This design was run with a modified .lib file in place of the original IHP SG13G2 PDK's. Gate delays, capacitances and power were changed (see the excerpt below), so these are not the results of the original IHP SG13G2. The PDK's .lef, .gds and wire RC files are unchanged.

`src/rtl/serial_tx_fifo.sv`:
```
// Byte FIFO feeding the serial_tx UART transmitter: producers push bytes at up to
// one per clock, a small sequencer drains them in order through the sbyte handshake.
module serial_tx_fifo #(
    parameter int DEPTH_LOG2 = 4
) (
    input  logic                  clk12,
    input  logic                  reset,
    input  logic [7:0]            wr_data,
    input  logic                  wr_en,
    output logic                  full,
    output logic                  empty,
    output logic [DEPTH_LOG2:0]   count,
    output logic                  overflow,
    input  logic                  clr_overflow,
    output logic                  busy,
    output logic [7:0]            tx_byte,
    output logic                  tx_byte_rdy,
    input  logic                  tx_end_of_send,
    output logic [1:0]            dbg_state
);

    localparam int                DEPTH     = 1 << DEPTH_LOG2;
    localparam logic [DEPTH_LOG2:0] DEPTH_CNT = (DEPTH_LOG2 + 1)'(DEPTH);

    localparam logic [1:0] ST_IDLE = 2'd0;
    localparam logic [1:0] ST_SEND = 2'd1;
    localparam logic [1:0] ST_WAIT = 2'd2;

    // Handshake toward serial_tx: tx_byte is valid whenever tx_byte_rdy is high and
    // stays stable until the matching tx_end_of_send; tx_byte_rdy is a one-cycle pulse
    // and tx_end_of_send is honoured only in WAIT.
    logic [7:0]            mem_q [DEPTH];
    logic [DEPTH_LOG2-1:0] wr_ptr_q, wr_ptr_d;
    logic [DEPTH_LOG2-1:0] rd_ptr_q, rd_ptr_d;
    logic [DEPTH_LOG2:0]   count_q, count_d;
    logic                  overflow_q, overflow_d;
    logic [1:0]            state_q, state_d;
    logic [7:0]            tx_byte_q, tx_byte_d;

    logic                  full_w;
    logic                  wr_accept;
    logic                  pop;

    // Fullness is judged on the registered count, so a same-cycle pop never frees a slot.
    always_comb begin
        full_w    = (count_q == DEPTH_CNT);
        wr_accept = wr_en && !full_w;
        pop       = (state_q == ST_IDLE) && (count_q != '0);
    end

    always_comb begin
        wr_ptr_d = wr_ptr_q;
        if (wr_accept) begin
            wr_ptr_d = wr_ptr_q + DEPTH_LOG2'(1);
        end

        rd_ptr_d = rd_ptr_q;
        if (pop) begin
            rd_ptr_d = rd_ptr_q + DEPTH_LOG2'(1);
        end

        count_d = count_q;
        case ({wr_accept, pop})
            2'b10:   count_d = count_q + (DEPTH_LOG2 + 1)'(1);
            2'b01:   count_d = count_q - (DEPTH_LOG2 + 1)'(1);
            default: count_d = count_q;
        endcase

        overflow_d = overflow_q;
        if (wr_en && full_w) begin
            overflow_d = 1'b1;
        end else if (clr_overflow) begin
            overflow_d = 1'b0;
        end
    end

    always_comb begin
        state_d   = state_q;
        tx_byte_d = tx_byte_q;
        case (state_q)
            ST_IDLE: begin
                if (pop) begin
                    tx_byte_d = mem_q[rd_ptr_q];
                    state_d   = ST_SEND;
                end
            end
            ST_SEND: begin
                state_d = ST_WAIT;
            end
            ST_WAIT: begin
                if (tx_end_of_send) begin
                    state_d = ST_IDLE;
                end
            end
            default: begin
                state_d = ST_IDLE;
            end
        endcase
    end

    always_ff @(posedge clk12) begin
        if (reset) begin
            wr_ptr_q   <= '0;
            rd_ptr_q   <= '0;
            count_q    <= '0;
            overflow_q <= 1'b0;
            state_q    <= ST_IDLE;
            tx_byte_q  <= 8'h00;
        end else begin
            wr_ptr_q   <= wr_ptr_d;
            rd_ptr_q   <= rd_ptr_d;
            count_q    <= count_d;
            overflow_q <= overflow_d;
            state_q    <= state_d;
            tx_byte_q  <= tx_byte_d;
        end
    end

    // Storage needs no reset: a slot is only read after it has been written.
    always_ff @(posedge clk12) begin
        if (wr_accept && !reset) begin
            mem_q[wr_ptr_q] <= wr_data;
        end
    end

    always_comb begin
        full        = full_w;
        empty       = (count_q == '0);
        count       = count_q;
        overflow    = overflow_q;
        busy        = (state_q != ST_IDLE);
        tx_byte     = tx_byte_q;
        tx_byte_rdy = (state_q == ST_SEND);
        dbg_state   = state_q;
    end

endmodule

```
`config.mk`:
```
export PLATFORM = ihp-sg13g2
export DESIGN_NAME = serial_tx_fifo
export DESIGN_NICKNAME = d
export VERILOG_FILES = /design/src/rtl/serial_tx_fifo.sv
export SDC_FILE = /design/constraint.sdc
export NUM_CORES = 1
export LEC_CHECK = 0
export ABC_AREA = 1
export BUFFER_PORTS_ARGS = -buffer_cell sg13g2_buf_4
export CORE_MARGIN = 18
export CORE_UTILIZATION = 60
export CTS_CLUSTER_SIZE = 6
export DETAILED_ROUTE_END_ITERATION = 7
export GPL_ROUTABILITY_DRIVEN = 0
export LIB_FILES = /design/modified/sg13g2_stdcell_typ_1p20V_25C.lib
export PLACE_DENSITY = 0.9
export SYNTH_ARGS = -nofsm -noshare
export SYNTH_HDL_FRONTEND = slang
export SYNTH_SLANG_ARGS = --single-unit
```
`constraint.sdc`:
```
create_clock -name clk12 -period 2.35 [get_ports clk12]
set_input_delay 0.47 -clock clk12 [delete_from_list [all_inputs] [get_ports clk12]]
set_output_delay 0.47 -clock clk12 [all_outputs]
set_load 0.01 [all_outputs]
```
`ihp-sg13g2_excerpts/config.mk`:
```
# Excerpt of ihp-sg13g2/config.mk
# A value set with ?= is a default, which the design's own settings replace.
export DONT_USE_CELLS += \
sg13g2_lgcp_1 \
sg13g2_sighold \
sg13g2_slgcp_1 \
sg13g2_dfrbp_2
export MIN_ROUTING_LAYER    ?= Metal2
export MAX_ROUTING_LAYER    ?= Metal5
```
`ihp-sg13g2_excerpts/tech.lef`:
```
# Excerpt of ihp-sg13g2/lef/sg13g2_tech.lef
LAYER Metal1
  TYPE ROUTING ;
  DIRECTION HORIZONTAL ;
  PITCH 0.42 ;
  WIDTH 0.16 ;
END Metal1
LAYER Metal2
  TYPE ROUTING ;
  DIRECTION VERTICAL ;
  PITCH 0.48 ;
  WIDTH 0.20 ;
END Metal2
LAYER Metal3
  TYPE ROUTING ;
  DIRECTION HORIZONTAL ;
  PITCH 0.42 ;
  WIDTH 0.20 ;
END Metal3
LAYER Metal4
  TYPE ROUTING ;
  DIRECTION VERTICAL ;
  PITCH 0.48 ;
  WIDTH 0.20 ;
END Metal4
LAYER Metal5
  TYPE ROUTING ;
  DIRECTION HORIZONTAL ;
  PITCH 0.42 ;
  WIDTH 0.20 ;
END Metal5
# Excerpt of ihp-sg13g2/lef/sg13g2_stdcell.lef
SITE CoreSite
  CLASS CORE ;
  SIZE 0.48 BY 3.78 ;
END CoreSite
```
`ihp-sg13g2_excerpts/setRC.tcl`:
```
# Excerpt of ihp-sg13g2/setRC.tcl
# Resistance in kohm and capacitance in pF, per um of wire. Final timing uses extracted values instead.
set_layer_rc -layer Metal2 -resistance 2.53519E-03 -capacitance 1.69121E-04
set_layer_rc -layer Metal3 -resistance 1.54329E-03 -capacitance 1.82832E-04
set_layer_rc -layer Metal4 -resistance 6.31424E-04 -capacitance 1.66454E-04
set_layer_rc -layer Metal5 -resistance 6.84051E-04 -capacitance 8.57431E-05
set_wire_rc -signal -resistance 2.07259E-03 -capacitance 1.73072E-04
set_wire_rc -clock -resistance 2.48603E-03 -capacitance 1.44812E-04
```
`ihp-sg13g2_excerpts/modified/cells.lib`:
```
/* Modified .lib (not the original IHP SG13G2 values) */
/* An excerpt, not the whole library; the values are the modified ones that the flow read. Cells:
   for some kinds of gate, the type with the most instances after synthesis (run 1). Some cells of
   the worst setup path after layout (run 1) are included. Some of that path's arcs have their delay
   table, with only the index points near the path's slews and loads. Further tables are examples,
   with their first few index points only. Everything else is left out. */
/* /design/modified/sg13g2_stdcell_typ_1p20V_25C.lib (modified) */
library (sg13g2_stdcell_typ_1p20V_25C) {
  delay_model : table_lookup;
  capacitive_load_unit (1,pf);
  leakage_power_unit : "1pW";
  time_unit : "1ns";
  voltage_unit : "1V";
  nom_voltage : 1.2;
  power_lut_template (POWER_7x7ds1) {
    variable_1 : input_transition_time;
    variable_2 : total_output_net_capacitance;
  }
  lu_table_template (TIMING_DELAY_7x7ds1) {
    variable_1 : input_net_transition;
    variable_2 : total_output_net_capacitance;
  }
  power_lut_template (passive_POWER_7x1ds1) {
    variable_1 : input_transition_time;
  }
  cell (sg13g2_a221oi_1) {
    area : 14.5152;
    cell_leakage_power : 113.656;
    pin (Y) {
      direction : "output";
      function : "!((A1*A2)+(B1*B2)+C1)";
      timing () {
        related_pin : "A1";
        timing_sense : negative_unate;
        timing_type : combinational;
        cell_rise (TIMING_DELAY_7x7ds1) {
          index_1 ("0.0186, 0.0966");
          index_2 ("0.001, 0.0234, 0.039");
          values ( \
            "0.195426, 0.562451, 0.814205", \
            "0.247301, 0.618174, 0.870555" \
          );
        }
      }
    }
    pin (A1) {
      direction : "input";
      capacitance : 0.00388618;
      rise_capacitance : 0.00385304;
      fall_capacitance : 0.00391932;
    }
    pin (A2) {
      direction : "input";
      capacitance : 0.00393324;
      rise_capacitance : 0.0039965;
      fall_capacitance : 0.00386999;
    }
    pin (B1) {
      direction : "input";
      capacitance : 0.00383113;
      rise_capacitance : 0.00382024;
      fall_capacitance : 0.00384203;
    }
    pin (B2) {
      direction : "input";
      capacitance : 0.00395697;
      rise_capacitance : 0.00404168;
      fall_capacitance : 0.00387228;
    }
    pin (C1) {
      direction : "input";
      capacitance : 0.00374123;
      rise_capacitance : 0.00384271;
      fall_capacitance : 0.00363974;
    }
  }
  cell (sg13g2_and3_1) {
    area : 12.7008;
    cell_leakage_power : 159.862;
    pin (X) {
      direction : "output";
      function : "(A*B*C)";
      timing () {
        related_pin : "A";
        timing_sense : positive_unate;
        timing_type : combinational;
        cell_rise (TIMING_DELAY_7x7ds1) {
          index_1 ("0.0186, 0.0966, 0.174");
          index_2 ("0.001, 0.0234, 0.039");
          values ( \
            "0.152831, 0.281364, 0.356101", \
            "0.20689, 0.336291, 0.411517", \
            "0.246243, 0.378253, 0.453517" \
          );
        }
      }
    }
    pin (A) {
      direction : "input";
      capacitance : 0.00311894;
      rise_capacitance : 0.00311018;
      fall_capacitance : 0.00312768;
    }
    pin (B) {
      direction : "input";
      capacitance : 0.00309272;
      rise_capacitance : 0.00314453;
      fall_capacitance : 0.00304092;
    }
    pin (C) {
      direction : "input";
      capacitance : 0.00310265;
      rise_capacitance : 0.00316923;
      fall_capacitance : 0.00303607;
    }
  }
  cell (sg13g2_buf_1) {
    area : 7.2576;
    cell_leakage_power : 90.4599;
    pin (X) {
      direction : "output";
      function : "A";
    }
    pin (A) {
      direction : "input";
      capacitance : 0.00294241;
      rise_capacitance : 0.00298055;
      fall_capacitance : 0.00290427;
    }
  }
  cell (sg13g2_buf_2) {
    area : 9.072;
    pin (X) {
      direction : "output";
      function : "A";
      timing () {
        related_pin : "A";
        timing_sense : positive_unate;
        timing_type : combinational;
        cell_rise (TIMING_DELAY_7x7ds1) {
          index_1 ("0.0966, 0.174");
          index_2 ("0.001, 0.0468, 0.078");
          values ( \
            "0.103794, 0.182843, 0.231368", \
            "0.130684, 0.211376, 0.259976" \
          );
        }
      }
    }
    pin (A) {
      direction : "input";
      capacitance : 0.00340504;
      rise_capacitance : 0.0034619;
      fall_capacitance : 0.00334818;
    }
  }
  cell (sg13g2_dfrbpq_1) {
    area : 48.9888;
    cell_leakage_power : 495.201;
    pin (Q) {
      direction : "output";
      function : "IQ";
      timing () {
        related_pin : "CLK";
        timing_sense : non_unate;
        timing_type : rising_edge;
        cell_fall (TIMING_DELAY_7x7ds1) {
          index_1 ("0.0186, 0.0966");
          index_2 ("0.0234, 0.039");
          values ( \
            "0.234212, 0.272979", \
            "0.276475, 0.315395" \
          );
        }
      }
    }
    pin (CLK) {
      direction : "input";
      capacitance : 0.00271429;
      rise_capacitance : 0.00290996;
      fall_capacitance : 0.002486;
      internal_power () {
        rise_power (passive_POWER_7x1ds1) {
          index_1 ("0.0186, 0.0966");
          values ( \
            "0.0141399, 0.0136454" \
          );
        }
      }
    }
    pin (D) {
      direction : "input";
      capacitance : 0.00139123;
      rise_capacitance : 0.00138134;
      fall_capacitance : 0.00140113;
    }
    pin (RESET_B) {
      direction : "input";
      capacitance : 0.00498493;
      rise_capacitance : 0.00499466;
      fall_capacitance : 0.00497681;
    }
    ff (IQ,IQN) {
      clear : "RESET_B'";
      clocked_on : "CLK";
      next_state : "D";
    }
  }
  cell (sg13g2_inv_1) {
    area : 5.4432;
    cell_leakage_power : 72.4537;
    pin (Y) {
      direction : "output";
      function : "!(A)";
      timing () {
        related_pin : "A";
        timing_sense : negative_unate;
        timing_type : combinational;
        cell_rise (TIMING_DELAY_7x7ds1) {
          index_1 ("0.0186, 0.0966, 0.174");
          index_2 ("0.001, 0.0234, 0.039");
          values ( \
            "0.034343, 0.141778, 0.213989", \
            "0.0665218, 0.212723, 0.287811", \
            "0.082597, 0.26892, 0.352766" \
          );
        }
      }
    }
    pin (A) {
      direction : "input";
      capacitance : 0.00255203;
      rise_capacitance : 0.00259809;
      fall_capacitance : 0.00250598;
    }
  }
  cell (sg13g2_nand2_1) {
    area : 7.2576;
    cell_leakage_power : 71.4961;
    pin (Y) {
      direction : "output";
      function : "!(A*B)";
      internal_power () {
        related_pin : "B";
        rise_power (POWER_7x7ds1) {
          index_1 ("0.0186, 0.0966, 0.174");
          index_2 ("0.001, 0.0234");
          values ( \
            "0.0020716, 0.00222829", \
            "0.00190959, 0.00208372", \
            "0.00203314, 0.00201823" \
          );
        }
      }
    }
    pin (A) {
      direction : "input";
      capacitance : 0.00294365;
      rise_capacitance : 0.00298619;
      fall_capacitance : 0.0029011;
    }
    pin (B) {
      direction : "input";
      capacitance : 0.00303768;
      rise_capacitance : 0.00315795;
      fall_capacitance : 0.0029174;
    }
  }
  cell (sg13g2_nand2_2) {
    area : 10.8864;
    pin (Y) {
      direction : "output";
      function : "!(A*B)";
      timing () {
        related_pin : "A";
        timing_sense : negative_unate;
        timing_type : combinational;
        cell_fall (TIMING_DELAY_7x7ds1) {
          index_1 ("0.0186, 0.0966");
          index_2 ("0.001, 0.0468, 0.078");
          values ( \
            "0.039973, 0.185021, 0.280778", \
            "0.0700764, 0.244634, 0.341555" \
          );
        }
      }
    }
    pin (A) {
      direction : "input";
      capacitance : 0.00570345;
      rise_capacitance : 0.0057979;
      fall_capacitance : 0.00560901;
    }
    pin (B) {
      direction : "input";
      capacitance : 0.00582739;
      rise_capacitance : 0.00607136;
      fall_capacitance : 0.00558343;
    }
  }
  cell (sg13g2_nand3_1) {
    area : 9.072;
    pin (Y) {
      direction : "output";
      function : "!(A*B*C)";
      timing () {
        related_pin : "A";
        timing_sense : negative_unate;
        timing_type : combinational;
        cell_rise (TIMING_DELAY_7x7ds1) {
          index_1 ("0.174, 0.3294");
          index_2 ("0.001, 0.0234");
          values ( \
            "0.0879012, 0.239793", \
            "0.110114, 0.31643" \
          );
        }
        cell_fall (TIMING_DELAY_7x7ds1) {
          index_1 ("0.0186, 0.0966, 0.174");
          index_2 ("0.001, 0.0234");
          values ( \
            "0.0632586, 0.25955", \
            "0.0999657, 0.312597", \
            "0.123312, 0.363354" \
          );
        }
      }
    }
    pin (A) {
      direction : "input";
      capacitance : 0.00293737;
      rise_capacitance : 0.00297405;
      fall_capacitance : 0.00290068;
    }
    pin (B) {
      direction : "input";
      capacitance : 0.00306968;
      rise_capacitance : 0.00317721;
      fall_capacitance : 0.00296215;
    }
    pin (C) {
      direction : "input";
      capacitance : 0.00303875;
      rise_capacitance : 0.00316226;
      fall_capacitance : 0.00291525;
    }
  }
  cell (sg13g2_nor2_1) {
    area : 7.2576;
    cell_leakage_power : 83.7527;
    pin (Y) {
      direction : "output";
      function : "!(A+B)";
    }
    pin (A) {
      direction : "input";
      capacitance : 0.00343597;
      rise_capacitance : 0.00340376;
      fall_capacitance : 0.00346817;
    }
    pin (B) {
      direction : "input";
      capacitance : 0.00329854;
      rise_capacitance : 0.00338183;
      fall_capacitance : 0.00321523;
    }
  }
  cell (sg13g2_nor2_2) {
    area : 10.8864;
    pin (Y) {
      direction : "output";
      function : "!(A+B)";
      timing () {
        related_pin : "A";
        timing_sense : negative_unate;
        timing_type : combinational;
        cell_rise (TIMING_DELAY_7x7ds1) {
          index_1 ("0.0186, 0.0966, 0.174");
          index_2 ("0.001, 0.0234");
          values ( \
            "0.0634253, 0.170987", \
            "0.100992, 0.220406", \
            "0.120091, 0.258775" \
          );
        }
      }
    }
    pin (A) {
      direction : "input";
      capacitance : 0.00655775;
      rise_capacitance : 0.00650609;
      fall_capacitance : 0.00660942;
    }
    pin (B) {
      direction : "input";
      capacitance : 0.00633288;
      rise_capacitance : 0.00649877;
      fall_capacitance : 0.00616699;
    }
  }
  cell (sg13g2_o21ai_1) {
    area : 9.072;
    cell_leakage_power : 124.107;
    pin (Y) {
      direction : "output";
      function : "!((A1+A2)*B1)";
      timing () {
        related_pin : "A1";
        timing_sense : negative_unate;
        timing_type : combinational;
        cell_rise (TIMING_DELAY_7x7ds1) {
          index_1 ("0.0186, 0.0966");
          index_2 ("0.001, 0.0234, 0.039");
          values ( \
            "0.0962518, 0.322023, 0.476617", \
            "0.137302, 0.368686, 0.523688" \
          );
        }
      }
      internal_power () {
        related_pin : "B1";
        rise_power (POWER_7x7ds1) {
          index_1 ("0.0186, 0.0966, 0.174");
          index_2 ("0.001, 0.0234, 0.039");
          values ( \
            "0.00170888, 0.00222709, 0.0022194", \
            "0.00155412, 0.00198893, 0.00202825", \
            "0.00170374, 0.00184296, 0.00198055" \
          );
        }
      }
    }
    pin (A1) {
      direction : "input";
      capacitance : 0.00421444;
      rise_capacitance : 0.00433023;
      fall_capacitance : 0.00409865;
    }
    pin (A2) {
      direction : "input";
      capacitance : 0.00417575;
      rise_capacitance : 0.00440942;
      fall_capacitance : 0.00394207;
    }
    pin (B1) {
      direction : "input";
      capacitance : 0.00401204;
      rise_capacitance : 0.00412453;
      fall_capacitance : 0.00389955;
    }
  }
  cell (sg13g2_tiehi) {
    area : 7.2576;
    cell_leakage_power : 62.1307;
    pin (L_HI) {
      direction : "output";
      function : "1";
    }
  }
  cell (sg13g2_xnor2_1) {
    area : 14.5152;
    cell_leakage_power : 134.389;
    pin (Y) {
      direction : "output";
      function : "!(A^B)";
      timing () {
        related_pin : "A";
        timing_sense : non_unate;
        timing_type : combinational;
        cell_rise (TIMING_DELAY_7x7ds1) {
          index_1 ("0.0186, 0.0966, 0.174");
          index_2 ("0.001, 0.0234");
          values ( \
            "0.0669072, 0.22929", \
            "0.100783, 0.268857", \
            "0.121828, 0.303031" \
          );
        }
      }
    }
    pin (A) {
      direction : "input";
      capacitance : 0.0053407;
      rise_capacitance : 0.00537223;
      fall_capacitance : 0.00530917;
    }
    pin (B) {
      direction : "input";
      capacitance : 0.00483389;
      rise_capacitance : 0.00485413;
      fall_capacitance : 0.00481366;
    }
  }
}
```
Results with the modified .lib:
# Use of the excerpt's cells after synthesis (run 1)
# synth_cell_usage
lib_cell,n,area_um2
nand2_1,184,1335.4
o21ai_1,161,1460.6
dfrbpq_1,152,7446.3
nand3_1,65,589.7
inv_1,48,261.3
buf_1,40,290.3
nand2_2,31,337.5
nor2_1,24,174.2
a221oi_1,11,159.7
nor2_2,8,87.1
buf_2,4,36.3
xnor2_1,2,29.0
and3_1,1,12.7
tiehi,1,7.3
types not in the excerpt (11),92,928.9
all cells,824,13156.2

# Cell delays on the worst setup path of the routed design (run 1)
# With extracted wires. A load is pins plus wire; the timer also models wire resistance, so a delay can differ from the table's value at that load.
# layout_path_start
path_kind,reg2reg
launch_clk_at_ns,0.4642
# layout_arcs
lib_cell,arc,edge_in_out,input_wire_delay_ns,input_slew_ns,load_pF,arc_delay_ns
dfrbpq_1,CLK to Q,rise to fall,0.0000,0.0269,0.0299,0.2545
nor2_2,A to Y,fall to rise,0.0004,0.1087,0.0165,0.1888
nand3_1,A to Y,rise to fall,0.0001,0.1544,0.0206,0.3212
nand2_2,A to Y,fall to rise,0.0004,0.2938,0.0170,0.1549
buf_2,A to X,rise to rise,0.0001,0.1279,0.0255,0.1572
nand2_2,B to Y,rise to fall,0.0001,0.0709,0.0205,0.1376
nand2_2,A to Y,fall to rise,0.0005,0.1373,0.0094,0.0902
nand3_1,B to Y,rise to fall,0.0001,0.0708,0.0200,0.2736
nand3_1,A to Y,fall to rise,0.0001,0.2757,0.0051,0.1364
nand3_1,A to Y,rise to fall,0.0000,0.1133,0.0108,0.2008
nand2_2,A to Y,fall to rise,0.0001,0.1729,0.0099,0.1009
nand2_2,A to Y,rise to fall,0.0002,0.0801,0.0069,0.0854
nor2_1,B to Y,fall to rise,0.0001,0.0728,0.0034,0.1070
# layout_path_end
t_arrival_ns,2.6749
required_time_ns,2.6662
setup_slack_ns,-0.0087

Results with the modified .lib:
==> run_results.csv, run 1 <==
group,metric,value,unit
logic_synthesis,yosysTopAreaCellShare,56.6,%
logic_synthesis,avgSynthCellArea,16.0,um2
timing,hold_violations,0,
drt,vias,6883,
layout,syn2layout_area_growth,26.9,%
flow_run,maxCapViolCount,0,
clock_network,hold_buffers,0,
grt,grt_antenna_before_repair,0,
timing,report.final.slew_viol_count,0,
worst_setup_path,required,2.67,ns
logic_synthesis,synth_top_area_cell,"dfrbpq_1",
clock_network,cts_buffers,49,
floorplanning,fp.dieW,184,um
floorplanning,initial_utilization,62.2,%
drt,wl_metal2,14700,um
floorplanning,num_io_pins,33,
logic_synthesis,ys_ff_latch,152,
drt,post_drt_wl_per_cell,26.6,um
status,violations,"max-fanout violations, negative setup slack",
placed_design,placed_cells,1056,
floorplanning,rows,38,
drt,wl_metal4,3000,um
floorplanning,fp.dieH,184,um
worst_setup_path,cp.arrival,2.67,ns
layout,final_cells,1118,
worst_setup_path,cp-start-kind,"register",
timing,rsz0062_at_grt,"true",
timing,slew_headroom,84.9,%
logic_synthesis,synth_cells,824,
grt,grt-busiest-layer,"Metal2",
grt,grt_util_metal2,30.7,%
drt,drc,0,
floorplanning,taps,0,
grt,gr-usage-metal4,1.34,%
grt,grt_pass1_vias,6542,
logic_synthesis,seq_area_frac_synth,56.6,%
layout,drive_gt1_share,13.0,%
logic_synthesis,ys_warn_count,1,
timing,clock.fmax,424,MHz
logic_synthesis,syn-cell-area,13200,um2
clock_network,cts_buffer_depth,3,
timing,finalCriticalPeriod,2.36,ns
worst_setup_path,rr_startpoint,"count[2]$_SDFFE_PP0P_",
grt,gr-usage-metal3,16.6,%
drt,dr.pass1.iters,5,
power,p_leak,408,nW
clock_network,root_buffer,"buf_8",
timing,setup_ws,-0.00868,ns
layout,nets,1125,
clock_network,tritoncts,"built",
grt,grt_max_degree,17,
logic_synthesis,synth_cell_types,25,
grt,gr-total-overflow,0,
floorplanning,dieArea,33900,um2
worst_setup_path,crit_fanout,6,
worst_setup_path,reg2reg_setup_slack,-0.009,ns
placed_design,dp.final_hpwl,19700,um
drt,ant_nets,0,
drt,wirelength,29700,um
drt,drt_iter0_drc,631,
timing,period_share,100,%
timing,fanout_violations,1,
logic_synthesis,synthTopCellsByArea,"dfrbpq_1, o21ai_1, nand2_1, nand3_1, nand2b_1",
timing,worst_slew_pin_slew,0.378,ns
worst_setup_path,crit_end,"count[4]$_SDFFE_PP0P_",
clock_network,clkSinkCount,152,
power,ir_drop,6530,uV
power,p_total,10.9,mW
clock_network,htree_levels,5,
drt,routed_via_density,6.16,
layout,nFillCells,767,
grt,grt_pass1_wl,45200,um
worst_setup_path,critPathKind,"register to register",
worst_setup_path,critPathLaunch,"count[2]$_SDFFE_PP0P_",
grt,track_usage,11.7,%
worst_setup_path,end_kind,"register",
timing,fin_worst_skew,0.0146,ns
clock_network,insertion_delay,0.47,ns
layout,antenna_cells,0,
clock_network,clk_pin_slew,0.03,ns
status,outcome,"complete, but fails checks",
placed_design,io_buffers,32,
layout,design_area,16700,um2
drt,wl_metal3,11900,um
timing,finalSetupViolations,1,
worst_setup_path,reg2reg_to,"count[4]$_SDFFE_PP0P_",
floorplanning,core_area,21200,um2
min_path,min_path_type,"input port to register",
worst_setup_path,worstRegToRegCells,12,
placed_design,placed_area,15100,um2
power,power_density,655,nW/um2
-- placed cells by master (no fill, tap or decap) --
cell type	instances
inv_2	2
dfrbpq_1	152
nand2_1	184
and3_1	1
o21ai_1	161
nand3b_1	1
inv_4	2
nand2_2	31
nand4_1	19
nor2b_1	2
buf_2	15
nor2_2	8
tiehi	152
buf_16	16
buf_1	93
buf_8	35
buf_4	33
inv_1	48
xor2_1	1
xnor2_1	2
nand3_1	65
nor3_2	3
a21oi_1	5
nand2b_1	51
nor2_1	24
a22oi_1	1
a221oi_1	11
-- metal layers --
| layer | share of wire, % | vias to the layer above |
|---|---|---|
| Metal5 | 0.40 | - |
| Metal4 | 10 | 17 |
| Metal3 | 40 | 451 |
| Metal2 | 49 | 3125 |
| Metal1 | - | 3290 |
-- kinds of logic (layout without fill, tap and decap cells) --
| group | after synthesis | in the layout | share of synthesized area (%) |
|---|---|---|---|
| simple gates | 389 | 389 | 25.0 |
| compound gates | 178 | 178 | 12.7 |
| flops | 152 | 152 | 56.6 |
| buf+inv | 101 | 244 | 5.30 |
| xor+xnor | 3 | 3 | 0.331 |
| other cells | 1 | 152 | 0.0552 |
-- sequential cells by signal, indices dropped and copies added, names as in the netlist --
name / cells
count: 5
dbg_state: 2
mem_q: 128
overflow: 1
rd_ptr_q: 4
tx_byte: 8
wr_ptr_q: 4
-- worst min-delay path by stage --
stage / startpoint / to / slack [ns] / cells after the start
floorplan: mem_q[0][0]$_DFFE_PP_ / mem_q[0][0]$_DFFE_PP_ / 0.34 / 2
global placement: mem_q[9][3]$_DFFE_PP_ / mem_q[9][3]$_DFFE_PP_ / 0.35 / 2
detailed placement: mem_q[9][3]$_DFFE_PP_ / mem_q[9][3]$_DFFE_PP_ / 0.36 / 2
CTS: reset / dbg_state[0]$_SDFFE_PP0P_ / 0.20 / 2
global route: reset / dbg_state[0]$_SDFFE_PP0P_ / 0.20 / 2
finish: reset / dbg_state[0]$_SDFFE_PP0P_ / 0.22 / 2
-- cell usage after synthesis --
cell type    n
nand2_1    184
nor3_2       3
nand3b_1     1
nand4_1     19
a221oi_1    11
and3_1       1
inv_2        2
buf_4        5
buf_1       40
xnor2_1      2
buf_2        4
xor2_1       1
tiehi        1
o21ai_1    161
nand2_2     31
nor2_2       8
a22oi_1      1
inv_4        2
dfrbpq_1   152
nor2_1      24
inv_1       48
nor2b_1      2
nand3_1     65
a21oi_1      5
nand2b_1    51
-- worst max-delay path, stage by stage, from the launching register on --
cell and delay, ns:
dfrbpq_1 0.25, nor2_2 0.19, nand3_1 0.32, nand2_2 0.15, buf_2 0.16, nand2_2 0.14
nand2_2 0.09, nand3_1 0.27, nand3_1 0.14, nand3_1 0.20, nand2_2 0.10, nand2_2 0.09
nor2_1 0.11
-- power by group --
part / internal (mW) / switching (mW)
logic: 0.774 / 1.12
clock network: 2.67 / 1.02
registers: 5.17 / 0.184
total: 8.61 / 2.32
-- what timing repair did --
item                                   in CTS  in global routing
endpoints found under the hold margin       0                  0
setup endpoints to repair                   0                 38
setup buffers                               0                  5
resized for setup                           0                  7
-- area by class of cell --
type                    instances  area (um2)  area share (%)
repair buffers                135        1280            7.66
flip-flops and latches        152        7450            44.6
clock buffers                  57        1560            9.36
tie cells                     152        1100            6.61
inverters                      52         298            1.78
multi-input cells             570        5010            30.0
-- per-stage QoR --
step | hold slack, ns | setup WS, ns | utilization [%] | setup TNS, ns
finish | 0.215 | -0.00868 | 78.9 | -0.00868
floorplan | 0.338 | 0.403 | - | 0
global placement | 0.349 | 0.232 | 71.2 | 0
CTS | 0.202 | 0.0387 | 78.6 | 0
global route | 0.196 | -0.200 | 78.9 | -2.76
detailed placement | 0.358 | 0.0760 | 71.2 | 0
No activity file was read; power rests on OpenSTA's default activity.
==> run 2, diff against run 1 <==
Settings changed: CORE_UTILIZATION 60 to 50, PLACE_DENSITY 0.9 to 0.78, SLEW_MARGIN set to 10.
Results with the modified .lib:
==> run_results.csv, run 2 (synthesis results as in run 1) <==
group,metric,value,unit
status,outcome,"complete, but fails checks",
status,violations,"max-fanout violations",
drt,wl_metal2,14100,um
min_path,holdPathEnd,"dbg_state[0]$_SDFFE_PP0P_",
layout,antenna_cells,0,
worst_setup_path,cp-start-kind,"register",
layout,nets,1127,
clock_network,cts_buffers,49,
min_path,min_from,"reset",
drt,wirelength,27000,um
clock_network,clk_pin_slew,0.03,ns
placed_design,place_ws,0.0379,ns
floorplanning,core_area,25700,um2
clock_network,tritoncts,"built",
layout,largest_reg_flops,128,
timing,clock.fmax,461,MHz
grt,grt_pass1_vias,6389,
placed_design,placed_cells,1056,
layout,design_area,16700,um2
drt,wl_metal4,1250,um
grt,gr-total-overflow,0,
layout,final_cell_mix,"nand2_1, o21ai_1, tiehi, dfrbpq_1, buf_1",
drt,dr.pass1.iters,5,
worst_setup_path,reg2reg_to,"count[3]$_SDFFE_PP0P_",
layout,drive_gt1_share,12.9,%
drt,routed_via_density,5.66,
floorplanning,fp.dieH,198,um
worst_setup_path,required,2.67,ns
layout,final_core_utilization,65.0,%
worst_setup_path,reg2reg_setup_slack,0.18,ns
power,power_density,651,nW/um2
power,p_leak,680,nW
timing,period_share,92.3,%
layout,syn2layout_area_growth,26.8,%
timing,slew_headroom,82.9,%
drt,wl_metal3,11700,um
drt,post_drt_wl_per_cell,24.1,um
timing,fin_worst_skew,0.00629,ns
power,ir_drop,10700,uV
clock_network,cts_buffer_depth,3,
worst_setup_path,critPathKind,"register to register",
worst_setup_path,worstRegToRegCells,13,
timing,setup_ws,0.180,ns
worst_setup_path,end_kind,"register",
timing,holdWs,0.214,ns
timing,fanout_violations,1,
timing,finalSetupViolations,0,
worst_setup_path,rr_startpoint,"count[2]$_SDFFE_PP0P_",
floorplanning,dieArea,39300,um2
layout,final_cells,1120,
min_path,hold_path_depth,2,
grt,track_usage,9.47,%
power,p_total,10.9,mW
worst_setup_path,cp.arrival,2.49,ns
worst_setup_path,crit_fanout,6,
clock_network,htree_levels,5,
clock_network,insertion_delay,0.47,ns
drt,drt_iter0_drc,410,
timing,finalCriticalPeriod,2.17,ns
timing,hold_violations,0,
floorplanning,initial_utilization,51.2,%
grt,grt_max_degree,17,
placed_design,dp.final_hpwl,19800,um
placed_design,io_buffers,32,
drt,ant_nets,0,
flow_run,maxCapViolCount,0,
clock_network,root_buffer,"buf_8",
layout,final_common_cell,"nand2_1",
drt,vias,6341,
layout,regMostFlops,"mem_q",
min_path,min_path_type,"input port to register",
grt,grt_antenna_before_repair,0,
layout,nFillCells,1281,
floorplanning,rows,42,
timing,setup_tns,0,ns
floorplanning,num_io_pins,33,
floorplanning,taps,0,
timing,report.final.slew_viol_count,0,
clock_network,clkSinkCount,152,
grt,grt_pass1_wl,42600,um
floorplanning,fp.dieW,198,um
drt,drc,0,
timing,worst_slew_pin_slew,0.428,ns
placed_design,placed_area,15000,um2
[run 2: cell count changes in the layout (fill, tap and decap cells not counted)]
| cell | previous run | this run |
|---|---|---|
| nor2_2 | 8 | 9 |
| inv_4 | 2 | 3 |
| buf_1 | 93 | 99 |
| buf_8 | 35 | 33 |
| buf_2 | 15 | 13 |
| inv_2 | 2 | 3 |
| dfrbpq_1 | 152 | 151 |
| nor2_1 | 24 | 23 |
| dfrbpq_2 | 0 | 1 |
| inv_1 | 48 | 46 |
[run 2: area by class of cell]
class                           count  area (um2)  share of cell area (%)
Sequential cell                   152        7450                    44.6
Multi-Input combinational cell    570        5010                    30.0
Clock buffer                       57        1560                    9.36
Timing Repair Buffer              137        1260                    7.54
Tie cell                          152        1100                    6.61
Inverter                           52         305                    1.83
[run 2: worst max-delay path by stage]
stage / from / endpoint / slack [ns] / cells past startpoint
final: count[2]$_SDFFE_PP0P_ / count[3]$_SDFFE_PP0P_ / 0.18 / 13
after global routing: count[2]$_SDFFE_PP0P_ / mem_q[3][6]$_DFFE_PP_ / -0.007 / 13
after CTS: count[2]$_SDFFE_PP0P_ / count[3]$_SDFFE_PP0P_ / 0.004 / 12
after detailed placement: count[2]$_SDFFE_PP0P_ / count[4]$_SDFFE_PP0P_ / 0.04 / 12
after global placement: count[2]$_SDFFE_PP0P_ / count[4]$_SDFFE_PP0P_ / 0.08 / 12
after floorplan: reset / mem_q[0][5]$_DFFE_PP_ / 0.40 / 7
[run 2: routing by layer]
metal | share of wire [%] | track usage, % | up-vias
Metal5 | 0.13 | 0 | -
Metal4 | 4.6 | 0.181 | 2
Metal3 | 43 | 14.6 | 184
Metal2 | 52 | 24.2 | 2861
Metal1 | - | - | 3294
[run 2: timing repair]
item / in CTS / in global routing
gates resized for setup: 0 / 10
pin swaps: 1 / 8
hold buffers: 0 / 0
setup buffers: 1 / 6
endpoints found under the setup margin: 1 / 79
[run 2: power by group]
group,internal (mW),switching [mW]
clock,2.67,0.999
sequential,5.17,0.162
combinational,0.768,1.09
[run 2: worst max-delay path: stages (launching register included)]
cell and delay, ns:
dfrbpq_1 0.26, nor2_2 0.16, nand3_1 0.16, buf_2 0.14, nand2_2 0.08, buf_4 0.14
nand2_2 0.10, nand2_2 0.07, nand3_1 0.24, nand3_1 0.19, nand3_1 0.15, nand3_1 0.10
nand2_1 0.12, inv_1 0.11
